File: src/rtl/fetch_hazard_ctrl.sv
// Fetch-stage hazard control: load-use stalls, jump/branch redirects with multi-cycle flush,
// and instruction-memory wait holds. Optional perf counters under HAZARD_PERF_CNT_EN.
module fetch_hazard_ctrl #(
    parameter int unsigned FLUSH_DEPTH = 2,
    parameter int unsigned WAIT_MAX    = 15
) (
    input  logic        Clk,
    input  logic        Rst,
    input  logic        IDEX_MemRead,
    input  logic [4:0]  IDEX_Rt,
    input  logic [4:0]  IFID_Rs,
    input  logic [4:0]  IFID_Rt,
    input  logic        Jump,
    input  logic [31:0] JumpTarget,
    input  logic        BranchTaken,
    input  logic [31:0] BranchTarget,
    input  logic        ExtWait,
    output logic        PCWrite,
    output logic        PCSrc,
    output logic [31:0] JumpAddress,
    output logic        IFID_Write,
    output logic        IFID_Flush,
    output logic        IDEX_Bubble,
    output logic        Busy
`ifdef HAZARD_PERF_CNT_EN
    ,
    output logic [31:0] StallCount,
    output logic [31:0] FlushCount
`endif
);

    localparam int unsigned CNT_W  = 3;
    localparam int unsigned WCNT_W = 8;

    typedef enum logic [1:0] {
        S_RUN      = 2'd0,
        S_LU_STALL = 2'd1,
        S_FLUSH    = 2'd2,
        S_WAIT     = 2'd3
    } state_t;

    typedef enum logic [2:0] {
        A_NORM = 3'd0,
        A_BR   = 3'd1,
        A_JMP  = 3'd2,
        A_LU   = 3'd3,
        A_WT   = 3'd4,
        A_HOLD = 3'd5,
        A_FL   = 3'd6
    } act_t;

    state_t              state_q, state_d;
    logic [CNT_W-1:0]    cnt_q, cnt_d;
    logic [WCNT_W-1:0]   wcnt_q, wcnt_d;
    act_t                act;
    logic                lu_hazard;
    logic                wait_release;

    assign lu_hazard = IDEX_MemRead && (IDEX_Rt != 5'd0) &&
                       ((IDEX_Rt == IFID_Rs) || (IDEX_Rt == IFID_Rt));
    assign wait_release = !ExtWait || (wcnt_q >= WCNT_W'(WAIT_MAX));

    // Per-cycle decision, shared by next-state and output logic (priority: branch > jump > LU > wait)
    always_comb begin
        act = A_NORM;
        unique case (state_q)
            S_RUN: begin
                if (BranchTaken)    act = A_BR;
                else if (Jump)      act = A_JMP;
                else if (lu_hazard) act = A_LU;
                else if (ExtWait)   act = A_WT;
                else                act = A_NORM;
            end
            S_LU_STALL: begin
                if (BranchTaken)  act = A_BR;
                else if (Jump)    act = A_JMP;
                else if (ExtWait) act = A_WT;
                else              act = A_NORM;
            end
            S_FLUSH: begin
                if (BranchTaken) act = A_BR;
                else             act = A_FL;
            end
            S_WAIT: begin
                // Releasing cycle acts as RUN with ExtWait masked so a forced release really drops the stall
                if (BranchTaken)       act = A_BR;
                else if (!wait_release) act = A_HOLD;
                else if (Jump)         act = A_JMP;
                else if (lu_hazard)    act = A_LU;
                else                   act = A_NORM;
            end
            default: act = A_NORM;
        endcase
    end

    // State register
    always_ff @(posedge Clk) begin
        if (Rst) begin
            state_q <= S_RUN;
            cnt_q   <= '0;
            wcnt_q  <= '0;
        end else begin
            state_q <= state_d;
            cnt_q   <= cnt_d;
            wcnt_q  <= wcnt_d;
        end
    end

    // Next-state logic
    always_comb begin
        state_d = S_RUN;
        cnt_d   = cnt_q;
        wcnt_d  = wcnt_q;
        unique case (act)
            A_BR: begin
                if (FLUSH_DEPTH > 1) begin
                    state_d = S_FLUSH;
                    cnt_d   = CNT_W'(FLUSH_DEPTH - 1);
                end
            end
            A_LU: state_d = S_LU_STALL;
            A_WT: begin
                state_d = S_WAIT;
                wcnt_d  = WCNT_W'(1);
            end
            A_HOLD: begin
                state_d = S_WAIT;
                wcnt_d  = (wcnt_q == {WCNT_W{1'b1}}) ? wcnt_q : wcnt_q + WCNT_W'(1);
            end
            A_FL: begin
                if (cnt_q > CNT_W'(1)) begin
                    state_d = S_FLUSH;
                    cnt_d   = cnt_q - CNT_W'(1);
                end
            end
            default: state_d = S_RUN;
        endcase
    end

    // Output logic
    always_comb begin
        PCWrite     = 1'b0;
        PCSrc       = 1'b0;
        JumpAddress = 32'd0;
        IFID_Write  = 1'b0;
        IFID_Flush  = 1'b0;
        IDEX_Bubble = 1'b0;
        Busy        = 1'b0;
        if (Rst) begin
            IFID_Flush  = 1'b1;
            IDEX_Bubble = 1'b1;
        end else begin
            Busy = (state_q != S_RUN);
            unique case (act)
                A_NORM: begin
                    PCWrite    = 1'b1;
                    IFID_Write = 1'b1;
                end
                A_BR: begin
                    PCWrite     = 1'b1;
                    PCSrc       = 1'b1;
                    JumpAddress = BranchTarget;
                    IFID_Flush  = 1'b1;
                    IDEX_Bubble = 1'b1;
                end
                A_JMP: begin
                    PCWrite     = 1'b1;
                    PCSrc       = 1'b1;
                    JumpAddress = JumpTarget;
                    IFID_Flush  = 1'b1;
                end
                A_FL: begin
                    PCWrite     = 1'b1;
                    IFID_Flush  = 1'b1;
                    IDEX_Bubble = 1'b1;
                end
                default: IDEX_Bubble = 1'b1;
            endcase
        end
    end

`ifdef HAZARD_PERF_CNT_EN
    // Stall / flush cycle counters, wrapping
    always_ff @(posedge Clk) begin
        if (Rst) begin
            StallCount <= 32'd0;
            FlushCount <= 32'd0;
        end else begin
            if (!PCWrite)   StallCount <= StallCount + 32'd1;
            if (IFID_Flush) FlushCount <= FlushCount + 32'd1;
        end
    end
`endif

endmodule

File: config.mk
export PLATFORM = asap7
export DESIGN_NAME = fetch_hazard_ctrl
export DESIGN_NICKNAME = d
export VERILOG_FILES = /design/src/rtl/fetch_hazard_ctrl.sv
export SDC_FILE = /design/constraint.sdc
export NUM_CORES = 1
export LEC_CHECK = 0
export BUFFER_PORTS_ARGS = -buffer_cell BUFx2_ASAP7_75t_R
export CAP_MARGIN = 20
export CORE_ASPECT_RATIO = 1.1
export CORE_UTILIZATION = 30
export CORNER = WC
export DETAILED_ROUTE_END_ITERATION = 6
export PLACE_DENSITY = 0.65
export REMOVE_ABC_BUFFERS = 1
export SETUP_SLACK_MARGIN = 5.0
export SYNTH_ARGS = -nofsm -noshare
export SYNTH_HDL_FRONTEND = slang
export SYNTH_SLANG_ARGS = --single-unit
export TNS_END_PERCENT = 1
File: constraint.sdc
# times in ps, capacitances in fF
create_clock -name Clk -period 1570 [get_ports Clk]
set_clock_uncertainty 5 [all_clocks]
set_input_delay 471 -clock Clk [delete_from_list [all_inputs] [get_ports Clk]]
set_output_delay 471 -clock Clk [all_outputs]
set_load 1 [all_outputs]
==> results.sh, run 1 <==
export IMPL_status="completed"
export IMPL_place_congestion=0.546
export IMPL_pin_count=123
export IMPL_synth_seq_cells=9
export IMPL_cts_sinks=9
export IMPL_coreArea_um2=81.6
export IMPL_maxCapViolCount=0
export IMPL_multiInputGateArea_um2=19.2
export IMPL_clockBufferDepth=2
export IMPL_cp_max_fo=40
export IMPL_timing_slew_headroom_pct=33.9
export IMPL_cts_repair_resized=0
export IMPL_p_leak_nw=440
export IMPL_dieArea_um2=124
export IMPL_via_count=2476
export IMPL_fillers=435
export IMPL_drc=0
export IMPL_grt_pass1_wl_um=1110
export IMPL_start_util_pct=30.6
export IMPL_cts_tree="done"
export IMPL_tns_ps=0
export IMPL_critPathRequiredTime_ps=1094
export IMPL_die_width_um=10.7
export IMPL_drt_initial_drc_count=58
export IMPL_grt_pass1_vias=2380
export IMPL_cts_clk_slew_worst_paths_ps=31
export IMPL_fmaxAchievable_mhz=703
export IMPL_fin_area_um2=34.1
export IMPL_grt_overflow=0
export IMPL_ctsHoldBuffers=0
export IMPL_synth_top_area_share_pct=13.9
export IMPL_path_delay_family="simple AND/OR/NAND/NOR gates"
export IMPL_drive_gt1_share_pct=72.0
export IMPL_hold_violations=0
export IMPL_powerDensity_nw_per_um2=772
export IMPL_num_antenna_cells=0
export IMPL_irDropWorstVdd_v=0.000295
export IMPL_cp_cell_sequence="BUFx2, XOR2x2, OR5x1, AO21x1, AOI21x1, BUFx3, AND4x2, OA21x2, BUFx2"
export IMPL_postCtsSetupBuffers=0
export IMPL_ys_flop_type="DFFHQNx1"
export IMPL_cts_root_buffer="BUFx2"
export IMPL_dp_hpwl_um=564
export IMPL_syn_instance_count=225
export IMPL_numCtsBuffers=3
export IMPL_synth_most_common_cell="AND2x2"
export IMPL_layout_nets=414
export IMPL_syn_area_per_cell_um2=0.111
export IMPL_endpoint_kind="primary output"
export IMPL_min_path_type="reg2reg"
export IMPL_fin_crit_sh_pct=90.6
export IMPL_fin_crit_ps=1422
export IMPL_crit_arrival_ps=946
export IMPL_synth_area_leaders="OA21x2 (14%), AND2x2 (12%), AND4x1 (11%), DFFHQNx1 (11%), XOR2x2 (6.4%)"
export IMPL_cp_slowest_cell="BUFx3"
export IMPL_wl_per_cell_um=1.80
export IMPL_async_reset_ff_share_pct=0
export IMPL_grt_max_degree=42
export IMPL_clkLatencyLatePin_ps=58
export IMPL_vias_per_cell=6.22
export IMPL_seq_area_um2=2.62
export IMPL_firstDrtPassIters=3
export IMPL_cp_start_kind="input port"
export IMPL_rsz0062_at_grt="no"
export IMPL_rows=35
export IMPL_yosys_top_cells_count="AND2x2 (35), OA21x2 (34), AND4x1 (28)"
export IMPL_worst_path_buf_inv=3
export IMPL_h_tree_depth=1
export IMPL_area_growth_pct=36.6
export IMPL_cp_common_cell="BUFx2"
export IMPL_grt_usage_pct=6.65
export IMPL_synth_area_leader_cell="OA21x2"
export IMPL_wirelength_um=715
export IMPL_worst_slew_pin_slew_ps=211
export IMPL_setup_viol=0
export IMPL_ant_nets=0
export IMPL_numPortBuffers=122
export IMPL_ys_warn_count=1
export IMPL_slew_violations=0
export IMPL_synth_cell_types=34
export IMPL_dieHeight_um=11.6
export IMPL_ys_seq_area_share_pct=10.5
export IMPL_cp_slowest_stage_delay_ps=88
export IMPL_critPathKind="in2out"
export IMPL_netlist_area_um2=25.0
export IMPL_place_area_um2=33.7
routing by layer:
metal  global-route usage [%]  routed length [µm]  vias up
M1                          -                   -     1026
M2                       16.3                 289     1231
M3                       11.3                 283      183
M4                       3.86                 117       36
M5                       1.31                  24        0
M6                          0                   0        0
M7                          0                   0        -
kinds of logic after synthesis:
group                     synth area share, %
AOI/OAI and AO/OA                        29.6
and+or+nand+nor                          40.3
DFF                                      10.5
buffers and inverters                    12.5
xor gates and xnor gates                 7.06
path summary, 6_finish.rpt:
kind	startpoint	end	slack (ps)	depth (start not counted)
max	IDEX_Rt[3]	JumpAddress[2]	148	9
min	cnt_q[2]	cnt_q[2]	96	2
max reg2reg	wcnt_q[0]	wcnt_q[2]	1038	7
min reg2reg	cnt_q[2]	cnt_q[2]	96	2
area by class of cell:
type	count	share of cell area (%)
inverter	13	1.71
multi-input combinational	176	56.4
sequential	9	7.69
timing repair buffer	126	27.0
tap	70	5.98
clock buffer	4	1.24
worst register-to-register path: cells and delay by family, from the launching register on:
family | cells | stage delay, ps
AOI/OAI and AO/OA | 4 | 187
buffers and inverters | 1 | 88
and+or+nand+nor | 2 | 119
DFF | 1 | 112
metrics by stage:
step                setup WS [ps]   power, W  utilization [%]  hold WS, ps  instances
floorplan                     172  0.0000149                -         90.4        198
global placement              163  0.0000210             41.3         95.0        394
detailed placement            159  0.0000210             41.3         96.3        394
CTS                           159  0.0000265             41.8         96.7        398
global route                  139  0.0000273             41.8          105        398
finish                        148  0.0000264             41.8         96.2        398
sequential cells by signal, indices dropped and copies added (netlist names):
name,cells
cnt_q,3
state_q,2
wcnt_q,4
report_power, final:
| part | switching [W] | total [W] | leakage, nW | internal [W] |
|---|---|---|---|---|
| Clock | 0.00000196 | 0.00000556 | 7.07 | 0.00000360 |
| Sequential | 0.000000339 | 0.00000594 | 23.5 | 0.00000558 |
| Combinational | 0.00000642 | 0.0000149 | 410 | 0.00000802 |
| Total | 0.00000872 | 0.0000264 | 440 | 0.0000172 |
cell usage in the layout (no fill, tap or decap), types with 3 or more instances in the layout:
cell type	count
OR5x1	4
AO21x1	4
AND3x1	4
AOI21x1	5
XOR2x2	10
BUFx2	126
DFFHQNx1	9
OA211x2	5
BUFx3	3
OA21x2	34
NAND2x1	10
AND4x2	7
INVx1	12
AO31x2	4
AND4x1	28
AND2x2	35
OR3x1	3
NOR2x1	3
(Power assumes the default switching activity.)
==> run 2: changes to the inputs <==
==> constraint.sdc (replaced) <==
# times in ps, capacitances in fF
create_clock -name Clk -period 1776 [get_ports Clk]
set_clock_uncertainty 5 [all_clocks]
set_input_delay 532.8 -clock Clk [delete_from_list [all_inputs] [get_ports Clk]]
set_output_delay 532.8 -clock Clk [all_outputs]
set_load 1 [all_outputs]
==> results.sh, run 2 (synthesis results as in run 1) <==
export IMPL_grt_pass1_vias=2317
export IMPL_critPathKind="in2out"
export IMPL_place_congestion=0.539
export IMPL_largest_reg_flops=4
export IMPL_fin_crit_ps=1577
export IMPL_critPathRequiredTime_ps=1238
export IMPL_grt_overflow=0
export IMPL_switching_share_pct=34.8
export IMPL_cp_max_fo=26
export IMPL_cts_root_buffer="BUFx2"
export IMPL_reg_largest_list="wcnt_q (4), cnt_q (3), state_q (2)"
export IMPL_cp_start_kind="input port"
export IMPL_pwr_share_seq_pct=23.9
export IMPL_worstHoldStart="cnt_q[2]"
export IMPL_r2r_start="wcnt_q[0]"
export IMPL_fmaxAchievable_mhz=634
export IMPL_pwr_share_clk_pct=15.7
export IMPL_area_growth_pct=36.3
export IMPL_finalPower_w=0.0000219
export IMPL_maxCapViolCount=0
export IMPL_wl_per_cell_um=1.77
export IMPL_via_count=2438
export IMPL_p_int_w=0.0000138
export IMPL_crit_start="IDEX_Rt[3]"
export IMPL_rows=35
export IMPL_hold_violations=0
export IMPL_setup_viol=0
export IMPL_endpoint_kind="primary output"
export IMPL_pin_count=123
export IMPL_die_width_um=10.7
export IMPL_final_core_util_pct=41.7
export IMPL_ctsHoldBuffers=0
export IMPL_seq_area_um2=2.62
export IMPL_postCtsSetupBuffers=0
export IMPL_firstDrtPassIters=3
export IMPL_numCtsBuffers=3
export IMPL_grt_pass1_wl_um=1080
export IMPL_drt_initial_drc_count=74
export IMPL_cts_repair_resized=0
export IMPL_wirelength_um=704
export IMPL_crit_arrival_ps=1039
export IMPL_cts_clk_slew_worst_paths_ps=28
export IMPL_slew_violations=0
export IMPL_grt_max_degree=42
export IMPL_drive_gt1_share_pct=72.0
export IMPL_dieHeight_um=11.6
export IMPL_min_path_type="reg2reg"
export IMPL_power_frac_comb_pct=60.3
export IMPL_vias_per_cell=6.13
export IMPL_cts_sinks=9
export IMPL_worst_slew_pin_slew_ps=224
export IMPL_multiInputGateArea_um2=19.2
export IMPL_fillers=448
export IMPL_ant_nets=0
export IMPL_grt_usage_pct=6.49
export IMPL_num_antenna_cells=0
export IMPL_irDropWorstVdd_v=0.000192
export IMPL_dieArea_um2=124
export IMPL_start_util_pct=30.6
export IMPL_mostFrequentLayoutCells="BUFx2 (128), AND2x2 (35), OA21x2 (34)"
export IMPL_clkLatencyLatePin_ps=57
export IMPL_timing_slew_headroom_pct=30.0
export IMPL_p_leak_nw=438
export IMPL_tns_ps=0
export IMPL_h_tree_depth=1
export IMPL_numPortBuffers=122
export IMPL_largest_register="wcnt_q"
export IMPL_p_sw_w=0.00000761
export IMPL_fin_crit_sh_pct=88.8
export IMPL_powerDensity_nw_per_um2=643
export IMPL_dp_hpwl_um=571
export IMPL_layout_commonest_cell="BUFx2"
export IMPL_cts_tree="done"
export IMPL_drc=0
export IMPL_status="completed"
export IMPL_clockBufferDepth=2
export IMPL_coreArea_um2=81.6
export IMPL_layout_nets=414
export IMPL_rsz0062_at_grt="no"
## run 2: changes by cell type in the layout (fill, tap and decap cells not counted)
cell    previous run  this run
BUFx10             1         0
BUFx2            126       128
BUFx3              3         1
BUFx6f             0         1
## run 2: final cells by class
class                           instances  area share [%]
Timing Repair Buffer                  126            27.2
Inverter                               13            1.71
Sequential cell                         9            7.71
Multi-Input combinational cell        176            56.5
Clock buffer                            4           0.856
Tap cell                               70            5.99
## run 2: worst max-delay path: stages
cell	delay (ps)
BUFx2	30
XOR2x2	41
OR5x1	83
AO21x1	48
AOI21x1	101
BUFx6f	76
AND4x2	57
OA21x2	32
BUFx2	28
## run 2: worst paths after layout
check	slack (ps)	depth (start not counted)	endpoint
max	199	9	JumpAddress[2]
min	94	2	cnt_q[2]
max reg2reg	1217	7	wcnt_q[2]
min reg2reg	94	2	cnt_q[2]
## run 2: per-stage QoR
step,setup slack [ps],std cells,instance area [µm²],hold WS [ps]
floorplan,255,198,22.4,90.4
global placement,208,394,33.8,93.3
detailed placement,204,394,33.8,94.6
CTS,204,398,34.1,95.2
global route,186,398,34.1,99.9
finish,199,398,34.1,94.3
## run 2: power groups by stage
stage | Sequential [W] | Clock (W) | Combinational [W]
final | 0.00000524 | 0.00000344 | 0.0000132
after global routing | 0.00000525 | 0.00000380 | 0.0000138
after CTS | 0.00000524 | 0.00000351 | 0.0000133
after detailed placement | 0.00000541 | 0 | 0.0000132
after global placement | 0.00000541 | 0 | 0.0000132
after floorplan | 0.00000537 | 0 | 0.00000779
## run 2: per-layer routing
metal	GRT usage, %	wire (µm)	vias to the layer above
M1	-	-	1026
M2	16.1	284	1196
M3	10.8	274	183
M4	3.86	117	33
M5	1.44	28	0
M6	0	0	0
M7	0	0	-
==> run 3: changes to the inputs <==
--- a/config.mk
+++ b/config.mk
@@ -6,13 +6,11 @@
 export NUM_CORES = 1
 export LEC_CHECK = 0
 export BUFFER_PORTS_ARGS = -buffer_cell BUFx2_ASAP7_75t_R
-export CAP_MARGIN = 20
 export CORE_ASPECT_RATIO = 1.1
 export CORE_UTILIZATION = 30
 export CORNER = WC
 export DETAILED_ROUTE_END_ITERATION = 6
 export PLACE_DENSITY = 0.65
-export REMOVE_ABC_BUFFERS = 1
 export SETUP_SLACK_MARGIN = 5.0
 export SYNTH_ARGS = -nofsm -noshare
 export SYNTH_HDL_FRONTEND = slang
==> results.sh, run 3 (synthesis results as in run 1) <==
export IMPL_status="completed"
export IMPL_slew_violations=0
export IMPL_r2r_slack_ps=1200
export IMPL_vias_per_cell=6.23
export IMPL_cts_repair_resized=0
export IMPL_endpoint="JumpAddress[1]"
export IMPL_place_inst=394
export IMPL_firstDrtPassIters=2
export IMPL_grt_max_degree=42
export IMPL_crit_arrival_ps=1081
export IMPL_wirelength_um=729
export IMPL_timing_slew_headroom_pct=33.5
export IMPL_drc=0
export IMPL_via_count=2478
export IMPL_min_path_type="reg2reg"
export IMPL_setup_viol=0
export IMPL_dieArea_um2=124
export IMPL_cts_clk_slew_worst_paths_ps=30
export IMPL_drt_initial_drc_count=118
export IMPL_grt_pass1_wl_um=1120
export IMPL_rr_endpoint="state_q[1]"
export IMPL_cp_cell_sequence="BUFx2, BUFx2, AOI221x1, AOI21x1, BUFx3, AND4x2, OA21x2, BUFx2"
export IMPL_fillers=450
export IMPL_h_tree_depth=1
export IMPL_final_instance_count_excl_fill=398
export IMPL_reg2regPathDepth=7
export IMPL_critPathKind="in2out"
export IMPL_clockBufferDepth=2
export IMPL_largest_reg_flops=4
export IMPL_mostFrequentLayoutCells="BUFx2 (129), AND2x2 (35), OA21x2 (34)"
export IMPL_hold_violations=0
export IMPL_r2r_start="wcnt_q[0]"
export IMPL_grt_pass1_vias=2407
export IMPL_ctsHoldBuffers=0
export IMPL_endpoint_kind="primary output"
export IMPL_syn_nets=310
export IMPL_numPortBuffers=122
export IMPL_cts_root_buffer="BUFx2"
export IMPL_largest_register="wcnt_q"
export IMPL_grt_overflow=0
export IMPL_pin_count=123
export IMPL_cts_sinks=9
export IMPL_area_growth_pct=36.0
export IMPL_ant_nets=0
export IMPL_multiInputGateArea_um2=19.2
export IMPL_p_leak_nw=436
export IMPL_postCtsSetupBuffers=0
export IMPL_die_width_um=10.7
export IMPL_grt_usage_pct=6.71
export IMPL_hold_slack_ps=96.1
export IMPL_min_path_cells=2
export IMPL_wl_per_cell_um=1.83
export IMPL_cp_max_fo=30
export IMPL_dp_hpwl_um=583
export IMPL_num_antenna_cells=0
export IMPL_irDropWorstVdd_v=0.000193
export IMPL_drive_gt1_share_pct=72.0
export IMPL_cp_slowest_stage_delay_ps=104
export IMPL_fmaxAchievable_mhz=618
export IMPL_rsz0062_at_grt="no"
export IMPL_layout_nets=414
export IMPL_tns_ps=0
export IMPL_critPathRequiredTime_ps=1238
export IMPL_cp_slowest_cell="BUFx2"
export IMPL_dieHeight_um=11.6
export IMPL_crit_start="BranchTaken"
export IMPL_numCtsBuffers=3
export IMPL_rows=35
export IMPL_fin_crit_sh_pct=91.1
export IMPL_cp_common_cell="BUFx2"
export IMPL_coreArea_um2=81.6
export IMPL_seq_area_um2=2.62
export IMPL_layout_commonest_cell="BUFx2"
export IMPL_powerDensity_nw_per_um2=648
export IMPL_clkLatencyLatePin_ps=59
export IMPL_worst_slew_pin_slew_ps=213
export IMPL_reg_largest_list="wcnt_q (4), cnt_q (3), state_q (2)"
export IMPL_cp_start_kind="input port"
export IMPL_place_congestion=0.513
export IMPL_cts_tree="done"
export IMPL_maxCapViolCount=0
export IMPL_start_util_pct=30.6
export IMPL_fin_crit_ps=1618
==> run 3: per-layer routing <==
layer,track usage [%],wire (µm),up-vias
M1,-,-,1026
M2,15.7,294,1226
M3,12.5,297,195
M4,3.66,115,31
M5,0.973,22,0
M6,0,0,0
M7,0,0,-
==> run 3: cell type report <==
type,count,share of cell area [%]
clock buffer,4,0.858
multi-input combinational,176,56.6
timing repair buffer,126,27.1
sequential,9,7.72
tap,70,6.01
inverter,13,1.72
==> run 3: through the flow <==
step | instance area [µm²] | power, W | util [%] | setup WS (ps)
after CTS | 34.0 | 0.0000221 | 41.6 | 166
after detailed placement | 33.7 | 0.0000186 | 41.3 | 165
after global routing | 34.0 | 0.0000228 | 41.6 | 134
after global placement | 33.7 | 0.0000186 | 41.3 | 172
after floorplan | 25.0 | 0.0000150 | - | 353
final | 34.0 | 0.0000220 | 41.6 | 158
==> run 3: worst min path at each step <==
stage,start,end
2_1_floorplan,cnt_q[2],cnt_q[2]
3_3_place_gp,cnt_q[2],cnt_q[2]
3_5_place_dp,cnt_q[2],cnt_q[2]
4_1_cts,cnt_q[2],cnt_q[2]
5_1_grt,cnt_q[2],cnt_q[2]
6_report,cnt_q[2],cnt_q[2]
==> run 3: worst max-delay path, delay by kind of cell <==
kind,cells,cell delay (ps)
compound gates,3,181
buf+inv,4,285
simple gates,1,67
==> run 3: power breakdown <==
part / internal (W) / total [W] / switching, W
combinational: 0.00000706 / 0.0000132 / 0.00000569
clock: 0.00000177 / 0.00000364 / 0.00000186
sequential: 0.00000493 / 0.00000524 / 0.000000291
